Note: the PDK is modified. The flow below ran on ASAP7 with modified .lib files, in which the cells' delays, pin capacitances and power were randomly rescaled. The results are therefore not those of the original ASAP7. The other PDK files (.lef, .gds, wire RC) are unchanged.

<file path="config.mk">
export PLATFORM = asap7
export DESIGN_NAME = regfile_param
export DESIGN_NICKNAME = d
export VERILOG_FILES = /design/src/rtl/regfile_param.sv
export SDC_FILE = /design/constraint.sdc
export NUM_CORES = 1
export LEC_CHECK = 0
export ABC_AREA = 1
export BUFFER_PORTS_ARGS = -buffer_cell BUFx3_ASAP7_75t_R
export CAP_MARGIN = 20
export CORE_MARGIN = 1.5
export CORE_UTILIZATION = 35
export CORNER = TC
export CTS_BUF_LIST = BUFx4_ASAP7_75t_R BUFx8_ASAP7_75t_R BUFx16f_ASAP7_75t_R
export CTS_CLUSTER_SIZE = 24
export DETAILED_ROUTE_END_ITERATION = 6
export PLACE_DENSITY = 0.63
export SYNTH_ARGS = -nofsm -noshare
export SYNTH_HDL_FRONTEND = slang
export SYNTH_SLANG_ARGS = --single-unit
export TC_NLDM_LIB_FILES = /design/modified/asap7sc7p5t_AO_RVT_TT_nldm_211120.lib /design/modified/asap7sc7p5t_INVBUF_RVT_TT_nldm_220122.lib /design/modified/asap7sc7p5t_OA_RVT_TT_nldm_211120.lib /design/modified/asap7sc7p5t_SIMPLE_RVT_TT_nldm_211120.lib /design/modified/asap7sc7p5t_SEQ_RVT_TT_nldm_220123.lib
</file>
<file path="constraint.sdc">
# times in ps, capacitances in fF
create_clock -name clk -period 899 [get_ports clk]
set_input_delay 269.7 -clock clk [delete_from_list [all_inputs] [get_ports clk]]
set_output_delay 269.7 -clock clk [all_outputs]
set_load 5 [all_outputs]
</file>
<file path="src/rtl/regfile_param.sv">
// regfile_param: parametrised 2-read/1-write register file with a post-reset clear sweep.
// Define RF_BYPASS_EN to forward an accepted write to matching read ports in the same cycle.
module regfile_param #(
    parameter int DATA_W   = 32,
    parameter int ADDR_W   = 5,
    parameter int NUM_REGS = 32,
    parameter int ZERO_REG = 1
) (
    input  logic              clk,
    input  logic              rst_n,
    input  logic [ADDR_W-1:0] RAddr1_RF,
    input  logic [ADDR_W-1:0] RAddr2_RF,
    input  logic [ADDR_W-1:0] WAddr_RF,
    input  logic              WrEn_RF,
    input  logic [DATA_W-1:0] WD_RF,
    output logic [DATA_W-1:0] RD1_RF,
    output logic [DATA_W-1:0] RD2_RF,
    output logic              ready_RF,
    output logic              wr_err_RF
);
    localparam logic [ADDR_W:0]   NR   = (ADDR_W+1)'(NUM_REGS);
    localparam logic [ADDR_W-1:0] LAST = ADDR_W'(NUM_REGS - 1);
`ifdef RF_BYPASS_EN
    localparam bit BYP = 1'b1;
`else
    localparam bit BYP = 1'b0;
`endif
    typedef enum logic {CLEAR, RUN} state_t;
    state_t            state;
    logic [ADDR_W-1:0] clr_ptr;
    logic [DATA_W-1:0] mem [NUM_REGS];
    logic              w_legal, wr_ok, r1_ok, r2_ok;
    // Same rule gates reads and writes: in range and not the hardwired zero entry.
    function automatic logic legal(input logic [ADDR_W-1:0] a);
        return ({1'b0, a} < NR) && !(ZERO_REG != 0 && a == '0);
    endfunction
    always_comb begin
        w_legal = legal(WAddr_RF);
        wr_ok   = WrEn_RF && ready_RF && w_legal;
        r1_ok   = ready_RF && legal(RAddr1_RF);
        r2_ok   = ready_RF && legal(RAddr2_RF);
        RD1_RF  = !r1_ok ? '0 : (BYP && wr_ok && RAddr1_RF == WAddr_RF) ? WD_RF : mem[RAddr1_RF];
        RD2_RF  = !r2_ok ? '0 : (BYP && wr_ok && RAddr2_RF == WAddr_RF) ? WD_RF : mem[RAddr2_RF];
    end
    always_ff @(posedge clk) begin
        if (!rst_n) begin
            state     <= CLEAR;
            clr_ptr   <= '0;
            ready_RF  <= 1'b0;
            wr_err_RF <= 1'b0;
        end else begin
            wr_err_RF <= WrEn_RF && !(ready_RF && w_legal);
            if (state == CLEAR) begin
                clr_ptr <= clr_ptr + 1'b1;
                if (clr_ptr == LAST) begin
                    state    <= RUN;
                    ready_RF <= 1'b1;
                end
            end
        end
    end
    always_ff @(posedge clk) begin
        if (rst_n && state == CLEAR)
            mem[clr_ptr] <= '0;
        else if (rst_n && wr_ok)
            mem[WAddr_RF] <= WD_RF;
    end
endmodule

</file>
<file path="asap7_excerpts/config.mk">
# Excerpt of asap7/config.mk
# A value set with ?= is a default, which the design's own settings replace.
export DONT_USE_CELLS          = *x1p*_ASAP7* *xp*_ASAP7*
export DONT_USE_CELLS          += SDF* ICG*
export IO_PLACER_H             ?= M4
export IO_PLACER_V             ?= M5
export MIN_ROUTING_LAYER       ?= M2
export MIN_CLK_ROUTING_LAYER   ?= M4
export MAX_ROUTING_LAYER       ?= M7
</file>
<file path="asap7_excerpts/tech.lef">
# Excerpt of asap7/lef/asap7_tech_1x_201209.lef
LAYER M2
  TYPE ROUTING ;
  DIRECTION HORIZONTAL ;
  WIDTH 0.018 ;
  PITCH 0.045 0.036 ;
END M2
LAYER M3
  TYPE ROUTING ;
  DIRECTION VERTICAL ;
  PITCH 0.036 ;
  WIDTH 0.018 ;
END M3
LAYER M4
  TYPE ROUTING ;
  DIRECTION HORIZONTAL ;
  PITCH 0.048 ;
  WIDTH 0.024 ;
END M4
LAYER M5
  TYPE ROUTING ;
  DIRECTION VERTICAL ;
  PITCH 0.048 ;
  WIDTH 0.024 ;
END M5
LAYER M6
  TYPE ROUTING ;
  DIRECTION HORIZONTAL ;
  PITCH 0.064 ;
  WIDTH 0.032 ;
END M6
LAYER M7
  TYPE ROUTING ;
  DIRECTION VERTICAL ;
  PITCH 0.064 ;
  WIDTH 0.032 ;
  TYPE ROUTING ;
  DIRECTION VERTICAL ;
END M7
# Excerpt of asap7/lef/asap7sc7p5t_28_R_1x_220121a.lef
SITE asap7sc7p5t
  CLASS CORE ;
  SIZE 0.054 BY 0.270 ;
END asap7sc7p5t
</file>
<file path="asap7_excerpts/setRC.tcl">
# Excerpt of asap7/setRC.tcl
# Resistance in kohm and capacitance in fF, per um of wire. Final timing uses extracted values instead.
set_layer_rc -layer M2 -resistance 4.62311E-02 -capacitance 1.84542E-01
set_layer_rc -layer M3 -resistance 3.63251E-02 -capacitance 1.53955E-01
set_layer_rc -layer M4 -resistance 2.03083E-02 -capacitance 1.89434E-01
set_layer_rc -layer M5 -resistance 1.93005E-02 -capacitance 1.71593E-01
set_layer_rc -layer M6 -resistance 1.18619E-02 -capacitance 1.76146E-01
set_layer_rc -layer M7 -resistance 1.25311E-02 -capacitance 1.47030E-01
set_wire_rc -signal -resistance 3.23151E-02 -capacitance 1.73323E-01
set_wire_rc -clock -resistance 5.13971E-02 -capacitance 1.44549E-01
</file>
<file path="asap7_excerpts/modified/cells.lib">
/* modified .lib (not the original values) */
/* Excerpt of the modified library that the flow read. Cells: for some kinds of gate, the type with
   the most instances after synthesis of the first run. It also covers part of the worst setup path
   after synthesis of the first run. Delay tables are given for some arcs of that path, cut to the
   rows and columns near its slews and loads. Further tables are examples, with their first few
   index points only. All files have the units and conditions of the first. Other cells, attributes
   and tables are omitted. */
/* /design/modified/asap7sc7p5t_AO_RVT_TT_nldm_211120.lib (modified) */
library (asap7sc7p5t_AO_RVT_TT_nldm_211120) {
  delay_model : table_lookup;
  capacitive_load_unit (1,ff);
  leakage_power_unit : "1pW";
  time_unit : "1ps";
  voltage_unit : "1V";
  nom_voltage : 0.7;
  lu_table_template (delay_template_7x7_x1) {
    variable_1 : input_net_transition;
    variable_2 : total_output_net_capacitance;
  }
  cell (AO21x1_ASAP7_75t_R) {
    area : 0.08748;
    leakage_power () {
      value : 87.3598;
    }
    pin (Y) {
      direction : output;
      function : "(A1 * A2) + (B)";
      max_capacitance : 46.08;
      timing () {
        related_pin : "A1";
        timing_sense : positive_unate;
        timing_type : combinational;
        cell_rise (delay_template_7x7_x1) {
          index_1 ("5, 10, 20");
          index_2 ("0.72, 1.44");
          values ( \
            "28.4402, 34.0222", \
            "30.3299, 35.9093", \
            "33.8012, 39.3865" \
          );
        }
      }
    }
    pin (A1) {
      direction : input;
      capacitance : 0.628308;
    }
    pin (A2) {
      direction : input;
      capacitance : 0.644123;
    }
    pin (B) {
      direction : input;
      capacitance : 0.644933;
    }
  }
}
/* /design/modified/asap7sc7p5t_INVBUF_RVT_TT_nldm_220122.lib (modified) */
library (asap7sc7p5t_INVBUF_RVT_TT_nldm_211120) {
  lu_table_template (delay_template_7x7_x1) {
    variable_1 : input_net_transition;
    variable_2 : total_output_net_capacitance;
  }
  cell (BUFx2_ASAP7_75t_R) {
    area : 0.0729;
    leakage_power () {
      value : 94.1339;
    }
    pin (Y) {
      direction : output;
      function : "A";
      max_capacitance : 92.16;
      timing () {
        related_pin : "A";
        timing_sense : positive_unate;
        timing_type : combinational;
        cell_rise (delay_template_7x7_x1) {
          index_1 ("5, 10");
          index_2 ("2.88, 5.76");
          values ( \
            "35.8657, 46.4476", \
            "38.8908, 49.6666" \
          );
        }
      }
    }
    pin (A) {
      direction : input;
      capacitance : 0.518251;
    }
  }
  cell (INVx1_ASAP7_75t_R) {
    area : 0.04374;
    leakage_power () {
      value : 33.2532;
    }
    pin (Y) {
      direction : output;
      function : "!A";
      max_capacitance : 46.08;
      timing () {
        related_pin : "A";
        timing_sense : negative_unate;
        timing_type : combinational;
        cell_fall (delay_template_7x7_x1) {
          index_1 ("40, 80");
          index_2 ("1.44, 2.88, 5.76");
          values ( \
            "21.7436, 29.9915, 42.7598", \
            "28.9358, 40.4999, 57.5138" \
          );
        }
      }
    }
    pin (A) {
      direction : input;
      capacitance : 0.545537;
    }
  }
}
/* /design/modified/asap7sc7p5t_OA_RVT_TT_nldm_211120.lib (modified) */
library (asap7sc7p5t_OA_RVT_TT_nldm_211120) {
  lu_table_template (delay_template_7x7_x1) {
    variable_1 : input_net_transition;
    variable_2 : total_output_net_capacitance;
  }
  cell (OAI21x1_ASAP7_75t_R) {
    area : 0.11664;
    leakage_power () {
      value : 95.2578;
    }
    pin (Y) {
      direction : output;
      function : "(!A1 * !A2) + (!B)";
      max_capacitance : 46.08;
      timing () {
        related_pin : "A1";
        timing_sense : negative_unate;
        timing_type : combinational;
        cell_rise (delay_template_7x7_x1) {
          index_1 ("5, 10");
          index_2 ("0.72, 1.44, 2.88");
          values ( \
            "18.5969, 23.7265, 33.907", \
            "21.3275, 26.5086, 36.7533" \
          );
        }
      }
    }
    pin (A1) {
      direction : input;
      capacitance : 1.23476;
    }
    pin (A2) {
      direction : input;
      capacitance : 1.05727;
    }
    pin (B) {
      direction : input;
      capacitance : 1.38827;
    }
  }
}
/* /design/modified/asap7sc7p5t_SIMPLE_RVT_TT_nldm_211120.lib (modified) */
library (asap7sc7p5t_SIMPLE_RVT_TT_nldm_211120) {
  lu_table_template (delay_template_7x7_x1) {
    variable_1 : input_net_transition;
    variable_2 : total_output_net_capacitance;
  }
  power_lut_template (power_template_7x7_x1) {
    variable_1 : input_transition_time;
    variable_2 : total_output_net_capacitance;
  }
  cell (AND2x2_ASAP7_75t_R) {
    area : 0.08748;
    leakage_power () {
      value : 53.923;
    }
    pin (Y) {
      direction : output;
      function : "(A * B)";
      max_capacitance : 92.16;
      timing () {
        related_pin : "B";
        timing_sense : positive_unate;
        timing_type : combinational;
        cell_fall (delay_template_7x7_x1) {
          index_1 ("40, 80, 160");
          index_2 ("1.44, 2.88");
          values ( \
            "30.5243, 33.691", \
            "39.5323, 42.9059", \
            "52.1776, 55.9494" \
          );
        }
      }
      internal_power () {
        related_pin : "B";
        rise_power (power_template_7x7_x1) {
          index_1 ("5, 10, 20");
          index_2 ("1.44, 2.88");
          values ( \
            "0.183852, 0.192175", \
            "0.180301, 0.188533", \
            "0.173904, 0.178682" \
          );
        }
      }
    }
    pin (A) {
      direction : input;
      capacitance : 0.565491;
    }
    pin (B) {
      direction : input;
      capacitance : 0.615797;
    }
  }
  cell (NAND2x1_ASAP7_75t_R) {
    area : 0.08748;
    leakage_power () {
      value : 53.8289;
    }
    pin (Y) {
      direction : output;
      function : "(!A) + (!B)";
      max_capacitance : 46.08;
      internal_power () {
        related_pin : "B";
        rise_power (power_template_7x7_x1) {
          index_1 ("5, 10");
          index_2 ("0.72, 1.44, 2.88");
          values ( \
            "0.176444, 0.183463, 0.189148", \
            "0.169503, 0.175002, 0.181363" \
          );
        }
      }
    }
    pin (A) {
      direction : input;
      capacitance : 1.0892;
    }
    pin (B) {
      direction : input;
      capacitance : 1.08936;
    }
  }
  cell (NAND3x1_ASAP7_75t_R) {
    area : 0.16038;
    pin (Y) {
      direction : output;
      function : "(!A) + (!B) + (!C)";
      max_capacitance : 46.08;
      timing () {
        related_pin : "B";
        timing_sense : negative_unate;
        timing_type : combinational;
        cell_rise (delay_template_7x7_x1) {
          index_1 ("10, 20");
          index_2 ("0.72, 1.44");
          values ( \
            "16.1846, 19.7115", \
            "20.3478, 23.8925" \
          );
        }
      }
    }
    pin (A) {
      direction : input;
      capacitance : 1.42294;
    }
    pin (B) {
      direction : input;
      capacitance : 1.38636;
    }
    pin (C) {
      direction : input;
      capacitance : 1.3288;
    }
  }
  cell (OR3x1_ASAP7_75t_R) {
    area : 0.08748;
    leakage_power () {
      value : 75.0777;
    }
    pin (Y) {
      direction : output;
      function : "(A) + (B) + (C)";
      max_capacitance : 46.08;
      timing () {
        related_pin : "B";
        timing_sense : positive_unate;
        timing_type : combinational;
        cell_fall (delay_template_7x7_x1) {
          index_1 ("5, 10, 20");
          index_2 ("0.72, 1.44, 2.88");
          values ( \
            "27.1559, 30.7189, 36.5775", \
            "28.2849, 31.8346, 37.7131", \
            "30.6564, 34.2077, 40.0827" \
          );
        }
      }
    }
    pin (A) {
      direction : input;
      capacitance : 0.709811;
    }
    pin (B) {
      direction : input;
      capacitance : 0.663674;
    }
    pin (C) {
      direction : input;
      capacitance : 0.664018;
    }
  }
}
/* /design/modified/asap7sc7p5t_SEQ_RVT_TT_nldm_220123.lib (modified) */
library (asap7sc7p5t_SEQ_RVT_TT_nldm_220123) {
  lu_table_template (delay_template_7x7) {
    variable_1 : input_net_transition;
    variable_2 : total_output_net_capacitance;
  }
  power_lut_template (passive_power_template_7x1) {
    variable_1 : input_transition_time;
  }
  cell (DFFHQNx1_ASAP7_75t_R) {
    area : 0.2916;
    leakage_power () {
      value : 126.355;
    }
    pin (QN) {
      direction : output;
      function : "IQN";
      max_capacitance : 46.08;
      timing () {
        related_pin : "CLK";
        timing_sense : non_unate;
        timing_type : rising_edge;
        cell_rise (delay_template_7x7) {
          index_1 ("5, 10, 20");
          index_2 ("0.72, 1.44");
          values ( \
            "54.8562, 60.5574", \
            "56.8752, 62.5829", \
            "60.6874, 66.3968" \
          );
        }
      }
    }
    pin (CLK) {
      direction : input;
      capacitance : 0.526957;
      internal_power () {
        when : "(!D * !QN)";
        fall_power (passive_power_template_7x1) {
          index_1 ("5, 10");
          values ( \
            "0.390209, 0.387875" \
          );
        }
      }
    }
    pin (D) {
      direction : input;
      capacitance : 0.620292;
    }
    ff (IQN,IQNN) {
      clocked_on : "CLK";
      next_state : "!D";
    }
  }
}
</file>
# results with the modified .lib
---- The excerpt's cells in the synthesized netlist of the first run ----
instances and area
  cell                           count  area of all instances (µm²)
  NAND2x1                        2141   187.295
  AND2x2                         2018   176.535
  OR3x1                          1081   94.566
  DFFHQNx1                       1032   300.931
  INVx1                          1017   44.484
  NAND3x1                        969    155.408
  BUFx2                          487    35.502
  AO21x1                         170    14.872
  OAI21x1                        122    14.230
  types not in the excerpt (18)  1098   135.332
  total                          10135  1159.154

---- Worst setup path after synthesis of the first run, arc by arc ----
Ideal clock, no wire load.
launch
  kind .................................... in2out
  input arrival ........................... 269.7 ps
arcs
  cell     pins    edge in and out  input transition (ps)  load capacitance (fF)  cell delay (ps)  arrival at the output (ps)
  BUFx2    A -> Y  rise -> rise     0.0                    5.21                   41.2             310.9
  INVx1    A -> Y  rise -> fall     46.5                   5.18                   42.4             353.4
  BUFx2    A -> Y  fall -> fall     52.3                   5.18                   70.9             424.3
  BUFx2    A -> Y  fall -> fall     40.1                   6.16                   69.0             493.3
  AND2x2   B -> Y  fall -> fall     44.6                   0.71                   29.9             523.2
  OR3x1    A -> Y  fall -> fall     8.7                    0.63                   25.8             549.0
  AND3x1   B -> Y  fall -> fall     12.1                   0.66                   16.7             565.7
  OR3x1    B -> Y  fall -> fall     8.9                    1.33                   31.0             596.7
  NAND3x1  B -> Y  fall -> rise     16.5                   0.69                   18.7             615.5
  AND3x1   A -> Y  rise -> rise     38.5                   5.00                   49.1             664.6
end of the path
  data arrival time ....................... 664.6 ps
  required time ........................... 629.3 ps
  setup slack ............................. -35.3 ps

# results with the modified .lib
==> results_dict.tcl, run 1 <==
set metrics [dict create \
    wl_per_cell_um 3.49 \
    drc_errors 0 \
    worst_pin_slew_ps 278 \
    syn_to_final_growth_pct 9.69 \
    leakagePower_nw 706 \
    hold_viol 0 \
    ys_seq_elements 1032 \
    path_depth 10 \
    post-synth-top-area-cell "DFFHQNx1" \
    vias 88900 \
    synth_ff_type "DFFHQNx1" \
    wl_m2_mm 13.2 \
    track_usage_pct 11.8 \
    setup_tns_ps -4175 \
    io_pins 116 \
    routed_wl_mm 38.1 \
    power_per_cell_area_nw_per_um2 2160 \
    clock-skew-final_ps 18.4 \
    reg2regPathDepth 9 \
    grt_pass1_vias 75800 \
    clockRootBuffer "BUFx16f" \
    synth_cell_type_count 27 \
    async_flop_share_pct 0 \
    max_freq_ghz 1.02 \
    setup_viol 64 \
    clkTransAtPathRegs_ps 30 \
    pre_cts_ws_ps -114 \
    syn_avg_cell_area_um2 0.114 \
    drv_cap 0 \
    clockBufferDepth 3 \
    dp.final_hpwl_mm 24.2 \
    cpPeakStageDelay_ps 74 \
    die_h_um 60.5 \
    yosysWarnings 1 \
    synth_seq_area_share_pct 26.0 \
    cp_cell_sequence "BUFx16f -> BUFx12f -> BUFx12f -> AND2x2 -> OR3x1 -> AO21x1 -> AO21x1 -> NAND2x1 -> AND2x4 -> BUFx6f" \
    drv_slew 0 \
    maxSlewHeadroom_pct 13.2 \
    worst_slack_ps -82.5 \
    critPathLaunchType "primary input" \
    synth_top_area_share_pct 26.0 \
    place_inst 10700 \
    hp-class "reg -> reg" \
    cts_tree "built" \
    die_area_um2 3670 \
    fin_crit_sh_pct 109 \
    slowest_stage "BUFx12f" \
    std_cell_rows 212 \
    port_buffers 115 \
    synth.most_common_cell "NAND2x1" \
    clk_latency_ps 179 \
    cp_max_fo 22 \
    drive_gt1_share_pct 32.0 \
    clkSinkCount 1032 \
    critical_path_class "in -> out" \
    cts_made_buffers 68 \
    detail_route.vias_per_cell 8.13 \
    whs_path_depth 1 \
    antenna_cells 0 \
    critPathBufInv 4 \
    cp_top_family "buffers and inverters" \
    overflow 0 \
    netlist_area_um2 1160 \
    reg2reg_slack_ps 194 \
    violations "negative setup slack" \
    die_w_um 60.5 \
    rsz0062_at_grt "true" \
    grt_pass1_wl_mm 51.5 \
    htreeDepth 3 \
    synthTopCellsByArea "DFFHQNx1 (26%), NAND2x1 (16%), AND2x2 (15%)" \
    irDropWorstVdd_uv 1880 \
    instances_no_fill 10900 \
    synth_commonest_cells "NAND2x1 (2141), AND2x2 (2018), OR3x1 (1081)" \
    nets 10300 \
    status "finished with violations" \
    worstSetupEndpointType "primary output" \
    cts-hold-fix-buffers 0 \
    grt_max_degree 67 \
    crit_arrival_ps 712 \
    wl_m3_mm 18.8 \
    cp.required_ps 629 \
    first_iter_violations 1586 \
    timing.final.crit_period_ps 982 \
    synthesis.nets 10200 \
    initial_utilization_pct 35.2 \
    postSynthCellCount 10100 \
    gp_congestion 0.602 \
    wl_m4_mm 5.12 \
    core_um2 3290 \
    firstDrtPassIters 4 \
    ant_nets 0 \
]
[logic make-up (layout without fill, tap and decap cells)]
family,after synthesis,count (layout),share of synthesized area [%]
compound gates,328,328,2.87
simple gates,6887,6887,60.0
flops,1032,1032,26.0
buf+inv,1888,2045,11.1
[layout by cell type (no fill, tap or decap), types with 157 or more instances in the layout]
cell type  count
INVx1       1007
NAND2x1     2136
OR3x1       1081
AND2x2      1986
BUFx6f       347
AND3x1       443
NAND3x1      969
BUFx3        293
DFFHQNx1    1032
AO21x1       168
BUFx12f      157
[power by group]
part           leakage [nW]  switching (mW)  internal, mW  total, mW
Clock                  28.0           0.568         0.591       1.16
Combinational           554           0.350         0.314      0.665
Sequential              124        0.000346         0.917      0.917
Total                   706           0.919          1.82       2.74
[what timing repair did]
| item | 4_1_cts | 5_1_grt |
|---|---|---|
| setup buffers | 21 | 21 |
| cloned | 68 | 38 |
| resized for setup | 465 | 228 |
| setup endpoints to repair | 64 | 64 |
| pin swaps | 33 | 48 |
| endpoints found under the hold margin | 0 | 0 |
[registers in the layout, indices dropped and copies added, names as in the netlist]
| signal | cells |
|---|---|
| state | 1 |
| clr_ptr | 5 |
| ready_RF | 1 |
| mem | 1024 |
| wr_err_RF | 1 |
[routing by layer]
| metal | vias to the layer above | part of all wire, % | track usage, % |
|---|---|---|---|
| M5 | 6 | 2.9 | 2.41 |
| M1 | 31700 | - | - |
| M7 | - | 0 | 0 |
| M4 | 631 | 13 | 3.47 |
| M6 | 2 | 0.0052 | 0 |
| M2 | 49600 | 34 | 26.5 |
| M3 | 6993 | 49 | 24.6 |
[per-stage QoR]
step	power, mW	util, %	instance area, µm²	hold WS [ps]
detailed placement	1.54	36.2	1190	74.0
finish	2.74	38.6	1270	73.1
global route	2.79	38.6	1270	75.6
CTS	2.70	38.1	1250	73.8
global placement	1.54	36.2	1190	72.9
floorplan	1.43	-	1160	71.4
[final cells by class]
cell class                 count  area (µm²)
timing repair inverter         4       0.977
multi-input combinational   7215         734
timing repair buffer         905         144
tap                          638        18.6
clock buffer                  80        24.1
inverter                    1019        46.0
fill                       14900        2020
clock inverter                37        2.51
sequential                  1032         301
[worst paths after layout]
path / startpoint / endpoint
setup / recovery: RAddr2_RF[1] / RD2_RF[14]
hold / removal: mem[0][1] / mem[0][1]
setup reg to reg: ready_RF / mem[23][9]
hold reg to reg: mem[0][1] / mem[0][1]
Note: power is estimated with default switching activity, not from simulation.
==> run 2, diff against run 1 <==
- TNS_END_PERCENT: default -> 50
# results with the modified .lib
==> run 2 against run 1 <==
The run still ends with negative setup slack unresolved. First-iteration DRC count shrank 8.3%. Critical path depth is the same. Register-to-register slack is essentially flat. Non-clock buffer count shrank 9. Sequential share of layout area is essentially flat. Hold slack is essentially flat. Critical path type unchanged. Global-route usage is essentially flat.
==> results_dict.tcl, run 2 (synthesis results as in run 1) <==
set metrics [dict create \
    grt_pass1_wl_mm 51.5 \
    crit_arrival_ps 715 \
    die_area_um2 3670 \
    first_iter_violations 1455 \
    fin_crit_sh_pct 110 \
    status "finished with violations" \
    path_depth 10 \
    syn_to_final_growth_pct 9.49 \
    design_area_um2 1270 \
    max_freq_ghz 1.02 \
    cp.required_ps 629 \
    rr_startpoint "ready_RF" \
    r2r_end "mem[23][9]" \
    setup_tns_ps -4263 \
    cp_cell_sequence "BUFx16f -> BUFx16f -> BUFx6f -> AND2x2 -> OR3x1 -> AND3x1 -> OR3x1 -> NAND3x1 -> AND3x1 -> BUFx3" \
    reg2reg_slack_ps 195 \
    worst_slack_ps -85.4 \
    firstDrtPassIters 4 \
    critPathLaunchType "primary input" \
    wl_per_cell_um 3.48 \
    grt_pass1_vias 75700 \
    overflow 0 \
    pre_cts_ws_ps -114 \
    clock-skew-final_ps 18.9 \
    place_area_um2 1190 \
    crit_path_start "RAddr1_RF[1]" \
    setup_viol 64 \
    std_cell_rows 212 \
    io_pins 116 \
    dp.final_hpwl_mm 24.2 \
    hold_viol 0 \
    reg.largest.list "mem (1024), clr_ptr (5)" \
    cts_made_buffers 68 \
    vias 88500 \
    drv_cap 0 \
    core_um2 3290 \
    leakagePower_nw 704 \
    die_h_um 60.5 \
    cpPeakStageDelay_ps 93 \
    irDropWorstVdd_uv 1990 \
    power_per_cell_area_nw_per_um2 2160 \
    layout_commonest_cell "NAND2x1" \
    cts_tree "built" \
    clockRootBuffer "BUFx16f" \
    reg2regPathDepth 9 \
    worstSetupEndpointType "primary output" \
    critical_path_class "in -> out" \
    layout_common_cells "NAND2x1 (2137), AND2x2 (1987), OR3x1 (1081)" \
    drive_gt1_share_pct 31.9 \
    die_w_um 60.5 \
    initial_utilization_pct 35.2 \
    detail_route.vias_per_cell 8.11 \
    violations "negative setup slack" \
    nets 10300 \
    cp_top_family "buffers and inverters" \
    drc_errors 0 \
    worst_pin_slew_ps 278 \
    gp_congestion 0.602 \
    hp-class "reg -> reg" \
    port_buffers 115 \
    track_usage_pct 11.8 \
    cp_max_fo 19 \
    clkTransAtPathRegs_ps 30 \
    endpoint "RD1_RF[15]" \
    final_util_pct 38.6 \
    largest_reg_flops 1024 \
    htreeDepth 3 \
    clk_latency_ps 178 \
    drv_slew 0 \
    antenna_cells 0 \
    maxSlewHeadroom_pct 13.1 \
    clkSinkCount 1032 \
    ant_nets 0 \
    timing.final.crit_period_ps 984 \
    slowest_stage "BUFx6f" \
    critPathBufInv 4 \
    top_register "mem" \
    grt_max_degree 67 \
    rsz0062_at_grt "true" \
    power_mw 2.74 \
    clockBufferDepth 3 \
    routed_wl_mm 38.0 \
]
-- run 2: cell count changes in the layout (fill, tap and decap cells not counted), sizes merged --
cell / change
BUF: -9
INV: +1
CKINVDC: -1
-- run 2: where the power goes --
part / total, mW / switching (mW) / internal (mW)
logic: 0.661 / 0.348 / 0.312
registers: 0.917 / 0.000346 / 0.917
clock network: 1.16 / 0.567 / 0.591
-- run 2: final cells by class --
type,count,area [µm²]
timing repair buffer,896,143
multi-input combinational,7215,733
clock inverter,37,2.51
tap,638,18.6
fill,14900,2020
sequential,1032,301
timing repair inverter,4,0.773
clock buffer,80,24.1
inverter,1019,46.0
-- run 2: worst reg2reg max path: stages, from the launching register on --
cell,delay (ps)
DFFHQNx1,121
INVx3,43
NAND3x2,64
NAND2x1,25
NAND2x1,39
AND3x1,100
NAND2x2,135
BUFx6f,118
NAND2x1,29
NAND2x1,14
-- run 2: what timing repair did --
action / CTS / global route
endpoints found under the hold margin: 0 / 0
endpoints found under the setup margin: 64 / 64
cloned: 68 / 31
resized for setup: 461 / 180
hold buffers: 0 / 0
pin swaps: 34 / 47
setup buffers: 20 / 19
-- run 2: per-stage QoR --
stage | hold slack, ps | cells
floorplan | 71.4 | 10100
global placement | 72.9 | 10700
detailed placement | 74.0 | 10700
CTS | 73.8 | 10900
global route | 75.6 | 10900
finish | 73.0 | 10900
-- run 2: worst min-delay path by stage --
stage                     from         end  slack (ps)  cells past startpoint
finish               mem[0][1]   mem[0][1]          73                      1
global route        mem[0][22]  mem[0][22]          76                      1
CTS                  mem[0][3]   mem[0][3]          74                      1
detailed placement   mem[0][3]   mem[0][3]          74                      1
global placement    mem[0][12]  mem[0][12]          73                      1
floorplan            mem[0][0]   mem[0][0]          71                      1
-- run 2: layer usage --
metal	track usage [%]	wire [µm]	part of all wire [%]
M5	2.40	1130	3.0
M3	24.6	18700	49
M7	0	0	0
M2	26.5	13100	34
M6	0	0	0
M4	3.44	5090	13
==> run 3, diff against run 2 <==
- CORE_MARGIN: 1.5 -> default
- GPL_TIMING_DRIVEN: default -> 0
# results with the modified .lib
==> run 3 against run 2 <==
The flow still finishes with violations (negative setup slack). Clock skew fell by 3.4 ps. Combinational power increased by 13%. Final cell count is 1.4% higher. Sequential power about the same. Hold slack better by 1.2 ps. Non-clock buffer count up 149. Maximum frequency decreased by 3.5%. Core utilization up 0.17 points. Die area down 3.3%. Count of clock-buffer cells in the layout is 4 higher. Critical endpoint is now RD1_RF[11]. Sequential share of layout area is 0.11 points lower. Wire length rose by 46%.
==> results_dict.tcl, run 3 (synthesis results as in run 1) <==
set metrics [dict create \
    top_register "mem" \
    drv_slew 0 \
    first_iter_violations 2213 \
    crit_arrival_ps 750 \
    worst_pin_slew_ps 270 \
    timing.final.crit_period_ps 1020 \
    wl_m2_mm 16.3 \
    leakagePower_nw 705 \
    drv_cap 0 \
    final-seq-area_um2 301 \
    pre_cts_ws_ps -308 \
    hp-class "reg -> reg" \
    max_freq_ghz 0.980 \
    drc_errors 0 \
    cts_tree "built" \
    setup_viol 64 \
    clockRootBuffer "BUFx16f" \
    cp_top_family "buffers and inverters" \
    rsz0062_at_grt "true" \
    clockBufferDepth 3 \
    critical_path_class "in -> out" \
    syn_to_final_growth_pct 9.98 \
    overflow 0 \
    critPathLaunchType "primary input" \
    power_per_cell_area_nw_per_um2 2260 \
    ant_nets 0 \
    grt_pass1_wl_mm 68.8 \
    clkSinkCount 1032 \
    power_mw 2.88 \
    drive_gt1_share_pct 33.3 \
    wl_per_cell_um 5.02 \
    track_usage_pct 17.9 \
    firstDrtPassIters 6 \
    port_buffers 109 \
    largest_reg_flops 1024 \
    gp_congestion 0.765 \
    initial_utilization_pct 35.2 \
    nFillCells 15800 \
    design_area_um2 1270 \
    antenna_cells 0 \
    slowest_stage "BUFx12f" \
    layout_common_cells "NAND2x1 (2129), AND2x2 (2002), OR3x1 (1072)" \
    holdWs_ps 74.2 \
    cp_max_fo 7 \
    routed_wl_mm 55.6 \
    htreeDepth 3 \
    status "finished with violations" \
    nets 10400 \
    maxSlewHeadroom_pct 15.6 \
    grt_max_degree 21 \
    dp.final_hpwl_mm 41.1 \
    hold_viol 0 \
    die_h_um 59.5 \
    multiInputGateArea_um2 735 \
    std_cell_rows 212 \
    cp.required_ps 629 \
    cpPeakStageDelay_ps 62 \
    irDropWorstVdd_uv 1710 \
    violations "negative setup slack" \
    cts_made_buffers 71 \
    io_pins 116 \
    fin_crit_sh_pct 113 \
    reg.largest.list "mem (1024), clr_ptr (5)" \
    die_area_um2 3550 \
    grt_pass1_vias 75100 \
    place_area_um2 1190 \
    highest_layer "M7" \
    clkTransAtPathRegs_ps 28 \
    wl_m4_mm 10.6 \
    die_w_um 59.5 \
    clock-skew-final_ps 15.5 \
    layout_commonest_cell "NAND2x1" \
    worst_slack_ps -121 \
    wl_m3_mm 23.1 \
    cp_cell_sequence "BUFx12f -> BUFx12f -> BUFx12f -> BUFx12f -> AND2x2 -> OR3x1 -> AND3x1 -> OR3x1 -> NAND3x1 -> AND3x2 -> BUFx6f" \
    worstSetupEndpointType "primary output" \
    detail_route.vias_per_cell 8.84 \
    critPathBufInv 5 \
    clk_latency_ps 181 \
    vias 97900 \
    crit_path_frequent_cell "BUFx12f" \
    core_um2 3290 \
]
run 3: changes by cell type in the layout (fill, tap and decap cells not counted), sizes merged:
cell,before,now
INV,1057,1056
CKINVDC,3,7
BUF,976,1129
run 3: path summary, 6_finish.rpt:
kind / cells after the start / slack [ps] / start / end
max: 11 / -121 / RAddr1_RF[0] / RD1_RF[11]
min: 1 / 74 / mem[0][31] / mem[0][31]
max reg2reg: 12 / 245 / ready_RF / mem[17][30]
min reg2reg: 1 / 74 / mem[0][31] / mem[0][31]
run 3: metal layers:
layer  GRT usage (%)  vias to the layer above
M7            0.0496                        -
M1                 -                    31900
M4              12.5                     2521
M6             0.525                       33
M5              9.14                      401
M2              35.0                    52000
M3              32.0                    11000
run 3: repair_timing:
item                       in CTS  in global routing
hold buffers                    0                  0
cloned                         43                 12
gates resized for setup      1260                142
setup endpoints to repair      64                 64
setup buffers                  11                  3
pin swaps                      53                 36
run 3: report_power, final:
group / switching (mW) / total, mW / internal, mW
sequential: 0.000349 / 0.917 / 0.916
clock: 0.611 / 1.21 / 0.603
combinational: 0.439 / 0.747 / 0.307
total: 1.05 / 2.88 / 1.83
run 3: layout make-up:
class / instances / area share [%]
multi-input combinational: 7215 / 57.7
sequential: 1032 / 23.6
buffer: 868 / 9.36
inverter: 1019 / 3.54
timing repair buffer: 177 / 2.04
clock buffer: 84 / 1.91
tap: 638 / 1.46
clock inverter: 43 / 0.405
timing repair inverter: 1 / 0.00686
run 3: through the flow:
step                cells  TNS (ps)  utilization (%)
floorplan           10100         0                -
global route        11100     -5055             38.7
detailed placement  10900    -16359             36.1
CTS                 11100     -4517             38.5
global placement    10900    -16386             36.1
finish              11100     -5705             38.7
